===== config.mk =====
export PLATFORM = ihp-sg13g2
export DESIGN_NAME = logic_unit_arbiter_flat
export DESIGN_NICKNAME = d
export VERILOG_FILES = /design/src/rtl/logic_unit_arbiter_if.sv /design/src/rtl/logic_unit_arbiter.sv /design/src/flat_wrapper.sv
export SDC_FILE = /design/constraint.sdc
export NUM_CORES = 1
export LEC_CHECK = 0
export BUFFER_PORTS_ARGS = -buffer_cell sg13g2_buf_2
export CAP_MARGIN = 5
export CELL_PAD_IN_SITES_DETAIL_PLACEMENT = 1
export CELL_PAD_IN_SITES_GLOBAL_PLACEMENT = 1
export CORE_AREA = 20 20 83 86
export CTS_CLUSTER_SIZE = 8
export DETAILED_ROUTE_END_ITERATION = 10
export DIE_AREA = 0 0 103 106
export GPL_TIMING_DRIVEN = 1
export HOLD_SLACK_MARGIN = 0.03
export PLACE_DENSITY = 0.59
export SLEW_MARGIN = 0
export SYNTH_ARGS = -nofsm -noshare
export SYNTH_HDL_FRONTEND = slang
export SYNTH_SLANG_ARGS = --single-unit

===== constraint.sdc =====
create_clock -name clock -period 1.1 [get_ports clock]
set_clock_uncertainty 0.05 [all_clocks]
set_input_delay 0.055 -clock clock [delete_from_list [all_inputs] [get_ports clock]]
set_output_delay 0.055 -clock clock [all_outputs]
set_load 0.02 [all_outputs]

===== src/rtl/logic_unit_arbiter_if.sv =====
// Bundle of request/response handshakes and datapath connections for the
// shared logic-unit arbiter.
//
// Handshake: a request is transferred on a rising clock edge where
// reqN_valid && reqN_ready are both 1. ready is combinational from valid,
// en and the priority pointer, and is never 1 without its valid.
// Responses have no backpressure: rspN_valid is high for exactly one
// cycle, and rspN_y is 0 whenever rspN_valid is 0.
interface logic_unit_arbiter_if #(
  parameter int WIDTH = 1
);
  logic             en;
  logic             req0_valid;
  logic             req0_ready;
  logic [WIDTH-1:0] req0_a;
  logic [WIDTH-1:0] req0_b;
  logic [1:0]       req0_op;
  logic             rsp0_valid;
  logic [WIDTH-1:0] rsp0_y;
  logic             req1_valid;
  logic             req1_ready;
  logic [WIDTH-1:0] req1_a;
  logic [WIDTH-1:0] req1_b;
  logic [1:0]       req1_op;
  logic             rsp1_valid;
  logic [WIDTH-1:0] rsp1_y;
  logic [WIDTH-1:0] dp_a;
  logic [WIDTH-1:0] dp_b;
  logic [1:0]       dp_op;
  logic [WIDTH-1:0] dp_y;
  logic             busy;

  // Arbiter side
  modport slave (
    input  en,
    input  req0_valid, req0_a, req0_b, req0_op,
    output req0_ready, rsp0_valid, rsp0_y,
    input  req1_valid, req1_a, req1_b, req1_op,
    output req1_ready, rsp1_valid, rsp1_y,
    output dp_a, dp_b, dp_op,
    input  dp_y,
    output busy
  );

  // Requester / datapath side
  modport master (
    output en,
    output req0_valid, req0_a, req0_b, req0_op,
    input  req0_ready, rsp0_valid, rsp0_y,
    output req1_valid, req1_a, req1_b, req1_op,
    input  req1_ready, rsp1_valid, rsp1_y,
    input  dp_a, dp_b, dp_op,
    output dp_y,
    input  busy
  );
endinterface


===== src/rtl/logic_unit_arbiter.sv =====
// Two-requester round-robin front end for one pipelined bitwise logic
// datapath. Accepted operations are registered onto dp_a/dp_b/dp_op and a
// requester tag travels alongside through a LAT+1 deep tracking pipeline so
// each dp_y result is routed back to the requester that issued it.
module logic_unit_arbiter #(
  parameter int WIDTH = 1,
  parameter int LAT   = 1
) (
  input logic                  clock,
  input logic                  reset,
  logic_unit_arbiter_if.slave  bus
);

  logic             ptr;          // index of the most recent grant
  logic             grant0;
  logic             grant1;
  logic             accept;
  logic [WIDTH-1:0] dp_a_q;
  logic [WIDTH-1:0] dp_b_q;
  logic [1:0]       dp_op_q;
  // Entry i is valid i edges after acceptance; entry LAT lines up with dp_y.
  logic [LAT:0]     trk_valid;
  logic [LAT:0]     trk_tag;
  logic             rsp_hit;

  // Grant selection: lone requester wins, on conflict the one opposite ptr
  always_comb begin
    grant0 = 1'b0;
    grant1 = 1'b0;
    if (bus.en) begin
      if (bus.req0_valid && (!bus.req1_valid || ptr)) begin
        grant0 = 1'b1;
      end else if (bus.req1_valid) begin
        grant1 = 1'b1;
      end
    end
  end

  assign accept         = grant0 || grant1;
  assign bus.req0_ready = grant0;
  assign bus.req1_ready = grant1;

  // Priority pointer follows the granted index; reset value lets req0 win first
  always_ff @(posedge clock or negedge reset) begin
    if (!reset) begin
      ptr <= 1'b1;
    end else if (accept) begin
      ptr <= grant1;
    end
  end

  // Operand/op registers toward the datapath hold until the next grant
  always_ff @(posedge clock or negedge reset) begin
    if (!reset) begin
      dp_a_q  <= '0;
      dp_b_q  <= '0;
      dp_op_q <= 2'd0;
    end else if (accept) begin
      dp_a_q  <= grant1 ? bus.req1_a  : bus.req0_a;
      dp_b_q  <= grant1 ? bus.req1_b  : bus.req0_b;
      dp_op_q <= grant1 ? bus.req1_op : bus.req0_op;
    end
  end

  // Tag pipeline tracking in-flight operations; reset discards them all
  always_ff @(posedge clock or negedge reset) begin
    if (!reset) begin
      trk_valid <= '0;
      trk_tag   <= '0;
    end else begin
      trk_valid <= {trk_valid[LAT-1:0], accept};
      trk_tag   <= {trk_tag[LAT-1:0], grant1};
    end
  end

  assign rsp_hit = trk_valid[LAT];

  assign bus.dp_a       = dp_a_q;
  assign bus.dp_b       = dp_b_q;
  assign bus.dp_op      = dp_op_q;
  assign bus.rsp0_valid = rsp_hit && !trk_tag[LAT];
  assign bus.rsp1_valid = rsp_hit &&  trk_tag[LAT];
  assign bus.rsp0_y     = (rsp_hit && !trk_tag[LAT]) ? bus.dp_y : '0;
  assign bus.rsp1_y     = (rsp_hit &&  trk_tag[LAT]) ? bus.dp_y : '0;
  assign bus.busy       = |trk_valid;

endmodule


===== src/flat_wrapper.sv =====
// flat-port wrapper written by rule: the top's interface ports become plain ports
module logic_unit_arbiter_flat 
#(
  parameter int WIDTH = 1,
  parameter int LAT   = 1
)
  (clock, reset, bus_en, bus_req0_valid, bus_req0_a, bus_req0_b, bus_req0_op, bus_req0_ready, bus_rsp0_valid, bus_rsp0_y, bus_req1_valid, bus_req1_a, bus_req1_b, bus_req1_op, bus_req1_ready, bus_rsp1_valid, bus_rsp1_y, bus_dp_a, bus_dp_b, bus_dp_op, bus_dp_y, bus_busy);
  logic_unit_arbiter_if #(.WIDTH(WIDTH)) bus_i ();
  input logic clock;
  input logic reset;
  input wire logic [$bits(bus_i.en)-1:0] bus_en;
  input wire logic [$bits(bus_i.req0_valid)-1:0] bus_req0_valid;
  input wire logic [$bits(bus_i.req0_a)-1:0] bus_req0_a;
  input wire logic [$bits(bus_i.req0_b)-1:0] bus_req0_b;
  input wire logic [$bits(bus_i.req0_op)-1:0] bus_req0_op;
  output wire logic [$bits(bus_i.req0_ready)-1:0] bus_req0_ready;
  output wire logic [$bits(bus_i.rsp0_valid)-1:0] bus_rsp0_valid;
  output wire logic [$bits(bus_i.rsp0_y)-1:0] bus_rsp0_y;
  input wire logic [$bits(bus_i.req1_valid)-1:0] bus_req1_valid;
  input wire logic [$bits(bus_i.req1_a)-1:0] bus_req1_a;
  input wire logic [$bits(bus_i.req1_b)-1:0] bus_req1_b;
  input wire logic [$bits(bus_i.req1_op)-1:0] bus_req1_op;
  output wire logic [$bits(bus_i.req1_ready)-1:0] bus_req1_ready;
  output wire logic [$bits(bus_i.rsp1_valid)-1:0] bus_rsp1_valid;
  output wire logic [$bits(bus_i.rsp1_y)-1:0] bus_rsp1_y;
  output wire logic [$bits(bus_i.dp_a)-1:0] bus_dp_a;
  output wire logic [$bits(bus_i.dp_b)-1:0] bus_dp_b;
  output wire logic [$bits(bus_i.dp_op)-1:0] bus_dp_op;
  input wire logic [$bits(bus_i.dp_y)-1:0] bus_dp_y;
  output wire logic [$bits(bus_i.busy)-1:0] bus_busy;
  assign bus_i.en = bus_en;
  assign bus_i.req0_valid = bus_req0_valid;
  assign bus_i.req0_a = bus_req0_a;
  assign bus_i.req0_b = bus_req0_b;
  assign bus_i.req0_op = bus_req0_op;
  assign bus_req0_ready = bus_i.req0_ready;
  assign bus_rsp0_valid = bus_i.rsp0_valid;
  assign bus_rsp0_y = bus_i.rsp0_y;
  assign bus_i.req1_valid = bus_req1_valid;
  assign bus_i.req1_a = bus_req1_a;
  assign bus_i.req1_b = bus_req1_b;
  assign bus_i.req1_op = bus_req1_op;
  assign bus_req1_ready = bus_i.req1_ready;
  assign bus_rsp1_valid = bus_i.rsp1_valid;
  assign bus_rsp1_y = bus_i.rsp1_y;
  assign bus_dp_a = bus_i.dp_a;
  assign bus_dp_b = bus_i.dp_b;
  assign bus_dp_op = bus_i.dp_op;
  assign bus_i.dp_y = bus_dp_y;
  assign bus_busy = bus_i.busy;
  logic_unit_arbiter #(.WIDTH(WIDTH), .LAT(LAT)) u_core (.clock(clock), .reset(reset), .bus(bus_i));
endmodule

==> impl_metrics.json, run 1 <==
{
  "grt_first_pass_wirelength_mm": 3.23,
  "place_congestion": 0.508,
  "drc_errors": 0,
  "min_period_over_period_pct": 78.6,
  "fp.dieH_um": 106,
  "setup_violations": 0,
  "worstHoldStart": "bus_en",
  "period_needed_ps": 865,
  "drive_above_1_share_pct": 34.1,
  "r2r_start": "u_core.ptr",
  "cts_sinks": 9,
  "relSlewSlack_pct": 91.6,
  "r2r-end": "u_core.bus.dp_op[0]",
  "worstSetupEndpointType": "register",
  "peakVddDrop_uv": 2250,
  "cp_top_family": "flip-flops",
  "dr.pass1.iters": 3,
  "ant_nets": 0,
  "reg2reg_depth": 4,
  "syn_area_um2": 858,
  "worstSkewPairLatency_ps": 150,
  "clkSlewWorstSetupHoldPaths_ps": 50,
  "setup.worst_path.class": "register to register",
  "die_w_um": 103,
  "n_antenna_cell": 0,
  "ys_top_cells_by_area": "dfrbpq_1 (51%), a221oi_1 (6.8%), and4_1 (6.8%)",
  "h-tree-depth": 1,
  "portBuffers": 24,
  "rrSetupSlack_ps": 240,
  "cts-root-buf": "buf_2",
  "grt_overflow": 0,
  "cts_buffers": 3,
  "maxCapViolations": 0,
  "cts_tree": "built",
  "vias_per_cell": 5.28,
  "synth-main-ff-cell": "dfrbpq_1",
  "start_util_pct": 22.7,
  "dieArea_um2": 10900,
  "finalSetupTns_ps": 0,
  "grt_pass1_vias": 531,
  "cp_max_fo": 8,
  "drv_fanout": 0,
  "num_rows": 16,
  "multi_input_area_um2": 356,
  "max_freq_ghz": 1.16,
  "path_buf_inv": 1,
  "register_area_um2": 441,
  "ys_ff_latch": 9,
  "timing.final.hold_violations": 0,
  "nets": 97,
  "synth_most_common_cell": "dfrbpq_1",
  "min-delay-path-class": "input port to register",
  "antenna_found_initial": 0,
  "clockBufferDepth": 2,
  "taps": 0,
  "vias": 433,
  "grt_usage_pct": 2.78,
  "holdBufCountCts": 1,
  "dp.cells": 77,
  "grt_max_degree": 9,
  "ios": 25,
  "rsz0062_at_grt": "no",
  "syn_to_final_growth_pct": 30.9,
  "synth_cell_types": 16,
  "syn_area_per_cell_um2": 16.8,
  "holdPathStages": 3,
  "synth.top_cell.area_share_pct": 51.4,
  "synthTopCellsByCount": "dfrbpq_1 (9), inv_1 (7), nand2b_1 (5), nor2b_1 (5)",
  "drt_iter0_drc": 26,
  "ys.warnings.count": 1,
  "whs_endpoint": "u_core.ptr",
  "synth_top_cell_by_area": "dfrbpq_1",
  "leakage_nw": 164,
  "post_cts_resized": 0,
  "cp_cell_sequence": "nand2b_2, buf_1, a221oi_1, nor3_1",
  "slowest_stage": "dfrbpq_1",
  "slew_viol_final": 0,
  "seq_area_frac_synth_pct": 51.4,
  "critPathLaunchType": "register",
  "core_area_um2": 3770,
  "wl_per_cell_um": 24.8,
  "power_density_nw_per_um2": 669,
  "arrival_ps": 850,
  "hpwl_mm": 1.74,
  "postCtsSetupRepairBufs": 0,
  "status": "completed",
  "fin_cells": 82,
  "cp.required_ps": 1090,
  "syn-num-nets": 65,
  "fill_cells": 282,
  "routed_wl_mm": 2.04,
  "worst_path_largest_cell_delay_ps": 210,
  "tightest_slew_ps": 210,
  "synthCells": 51
}
## layout make-up
type	instances	share of cell area, %
Clock buffer	3	2.42
Timing Repair Buffer	28	22.8
Inverter	7	3.39
Sequential cell	9	39.3
Clock inverter	1	0.485
Multi-Input combinational cell	34	31.7
## per-stage QoR
step | hold slack (ps) | area [um^2] | util [%] | setup WS (ps) | total power [mW]
after floorplan | 102 | 858 | - | 397 | 0.572
after global placement | 135 | 1070 | 28.5 | 278 | 0.632
after detailed placement | 135 | 1070 | 28.5 | 240 | 0.635
after CTS | 78.8 | 1120 | 29.8 | 218 | 0.760
after global routing | 107 | 1120 | 29.8 | 110 | 0.787
final | 77.5 | 1120 | 29.8 | 235 | 0.751
## layer usage
metal	track usage, %	vias up	wire length, um
Metal1	-	243	-
Metal2	6.39	190	1020
Metal3	4.94	0	1020
Metal4	0	0	0
Metal5	0	-	0
## layout by cell type, fill, tap and decap left out
master	netlist	layout
buf_1	0	3
nor2b_1	5	5
nor2_1	1	1
or2_1	1	1
nand2b_2	1	1
nor3_1	4	4
buf_2	0	27
nand2_1	2	2
and4_1	4	4
a21oi_1	1	1
dfrbpq_1	9	9
and2_1	3	3
inv_1	7	8
nand2b_1	5	5
and3_1	1	1
a221oi_1	4	4
dlygate4sd3_1	0	1
o21ai_1	2	2
## kinds of logic after synthesis
group	Yosys count	share of synthesized area, %
and+or+nand+nor	27	31.5
DFF	9	51.4
buffers and inverters	8	7.19
AOI/OAI and AO/OA	7	9.94
## sequential cells by signal (all words and copies together) (netlist names)
register and count:
u_core.bus.dp_a 1, u_core.trk_tag 2, u_core.bus.dp_b 1, u_core.ptr 1, u_core.trk_valid 2, u_core.bus.dp_op 2
## power breakdown
group | switching (mW) | internal (mW)
Combinational | 0.0709 | 0.0635
Sequential | 0.0135 | 0.481
Clock | 0.0656 | 0.0567
Total | 0.150 | 0.601
## worst min-delay path: stages
cell and delay (ps):
buf_2 80, nand2_1 50, o21ai_1 60
## how the worst max path moves through the flow
stage	slack, ps	startpoint	end	cells past startpoint
5_1_grt	110	u_core.ptr	u_core.bus.dp_op[0]	4
3_5_place_dp	240	u_core.ptr	u_core.bus.dp_op[0]	4
6_report	240	u_core.ptr	u_core.bus.dp_op[0]	4
2_1_floorplan	400	u_core.ptr	u_core.bus.dp_a	3
4_1_cts	220	u_core.ptr	u_core.bus.dp_op[0]	4
3_3_place_gp	280	u_core.ptr	u_core.bus.dp_op[0]	4
(Power assumes the default switching activity.)
==> run 2: changes to the inputs <==
- clock period: 1.1 -> 0.8 ns (I/O delays scaled with it)
==> impl_metrics.json, run 2 (same netlist as run 1, synthesis figures left out) <==
{
  "grt_overflow": 0,
  "n_antenna_cell": 0,
  "p_clk_share_pct": 16.3,
  "leakage_nw": 159,
  "holdBufCountCts": 0,
  "fill_cells": 294,
  "wl_per_cell_um": 23.3,
  "hpwl_mm": 1.72,
  "pwr-share-comb_pct": 19.2,
  "register_area_um2": 443,
  "drc_errors": 0,
  "power.switching_mw": 0.214,
  "reg2reg_depth": 4,
  "dp.cells": 79,
  "seq_power_share_pct": 64.5,
  "final_common_cell": "buf_2",
  "place_congestion": 0.514,
  "power_density_nw_per_um2": 907,
  "holdPathStages": 3,
  "antenna_found_initial": 0,
  "syn_to_final_growth_pct": 35.3,
  "drv_fanout": 0,
  "intPower_mw": 0.839,
  "die_w_um": 103,
  "timing.final.hold_violations": 0,
  "grt_pass1_vias": 526,
  "routed_wl_mm": 2.00,
  "wl_metal4_um": 10,
  "fin_area_um2": 1160,
  "num_rows": 16,
  "fp.dieH_um": 106,
  "start_util_pct": 22.7,
  "clkSlewWorstSetupHoldPaths_ps": 50,
  "max_freq_ghz": 1.27,
  "sw_frac_of_total_pct": 20.3,
  "min-delay-path-class": "input port to register",
  "ios": 25,
  "peakVddDrop_uv": 1980,
  "placed_cell_area_um2": 1090,
  "grt_first_pass_wirelength_mm": 3.11,
  "critPathLaunchType": "register",
  "slew_viol_final": 0,
  "cp.required_ps": 790,
  "status": "completed",
  "maxCapViolations": 0,
  "drive_above_1_share_pct": 37.2,
  "drt_iter0_drc": 13,
  "relSlewSlack_pct": 91.0,
  "vias_per_cell": 5.31,
  "cts_tree": "built",
  "wl_metal3_mm": 1.05,
  "h-tree-depth": 1,
  "wl_metal2_um": 945,
  "dr.pass1.iters": 4,
  "rsz0062_at_grt": "yes",
  "min_period_over_period_pct": 98.2,
  "setup.worst_path.class": "register to register",
  "cts_buffers": 3,
  "fin_cells": 86,
  "ant_nets": 0,
  "worstSkewPairLatency_ps": 150,
  "final_cell_mix": "buf_2 (28), inv_1 (8), dfrbpq_1 (8)",
  "vias": 457,
  "cts_sinks": 9,
  "cts-root-buf": "buf_2",
  "total_power_mw": 1.05,
  "setup_violations": 0,
  "core_area_um2": 3770,
  "dieArea_um2": 10900,
  "finalSetupTns_ps": 0,
  "period_needed_ps": 786,
  "portBuffers": 24,
  "tightest_slew_ps": 225,
  "grt_usage_pct": 2.72,
  "nets": 101,
  "taps": 0,
  "clockBufferDepth": 2,
  "arrival_ps": 780,
  "cp_max_fo": 7,
  "worstSetupEndpointType": "register",
  "multi_input_area_um2": 370,
  "grt_max_degree": 9
}
-- run 2: changes by cell type in the layout (fill, tap and decap cells not counted), sizes merged --
cell,previous run,this run
buf,30,35
dlygate4sd3,1,0
-- run 2: timing repair --
action | in CTS | in global routing
gates resized for setup | 0 | 4
setup buffers | 2 | 1
endpoints found under the setup margin | 1 | 5
pin swaps | 0 | 2
-- run 2: cell type report --
type,count,share of cell area [%]
Inverter,7,3.28
Clock buffer,3,2.34
Clock inverter,1,0.469
Sequential cell,9,38.1
Timing Repair Buffer,32,23.9
Multi-Input combinational cell,34,31.9
-- run 2: routing by layer --
metal	vias up	GRT usage, %	part of all wire, %
Metal1	251	-	-
Metal3	5	4.94	52
Metal5	-	0	0
Metal4	0	0	0.50
Metal2	201	6.07	47
-- run 2: power groups by stage --
stage                     clock (mW)  sequential (mW)  combinational (mW)
after floorplan                    0            0.702              0.0841
after global placement             0            0.683               0.190
after detailed placement           0            0.685               0.193
after CTS                      0.179            0.677               0.198
after global routing           0.195            0.684               0.223
final                          0.172            0.679               0.202
-- run 2: critical path, cell delays in order (launching register included) --
cell and delay, ps:
dfrbpq_2 190, nand2b_2 140, buf_1 90, a221oi_1 140, nor3_1 60
-- run 2: metrics by stage --
| stage | hold WS (ps) | worst slack, ps | util [%] |
|---|---|---|---|
| after CTS | 36.3 | 11.3 | 30.1 |
| after global routing | 50.3 | -46.3 | 30.8 |
| after floorplan | 87.0 | 97.2 | - |
| after detailed placement | 136 | 37.0 | 28.8 |
| after global placement | 134 | 64.0 | 28.8 |
| final | 44.2 | 14.2 | 30.8 |
-- run 2: final timing paths --
path                                       end         startpoint  slack [ps]
hold / removal                      u_core.ptr             bus_en          40
hold reg to reg              u_core.trk_tag[1]  u_core.trk_tag[0]         150
min in group asynchronous  u_core.bus.dp_op[1]              reset          60
setup / recovery               u_core.bus.dp_b         u_core.ptr          10
max in group asynchronous      u_core.bus.dp_b              reset         470
setup reg to reg               u_core.bus.dp_b         u_core.ptr          10
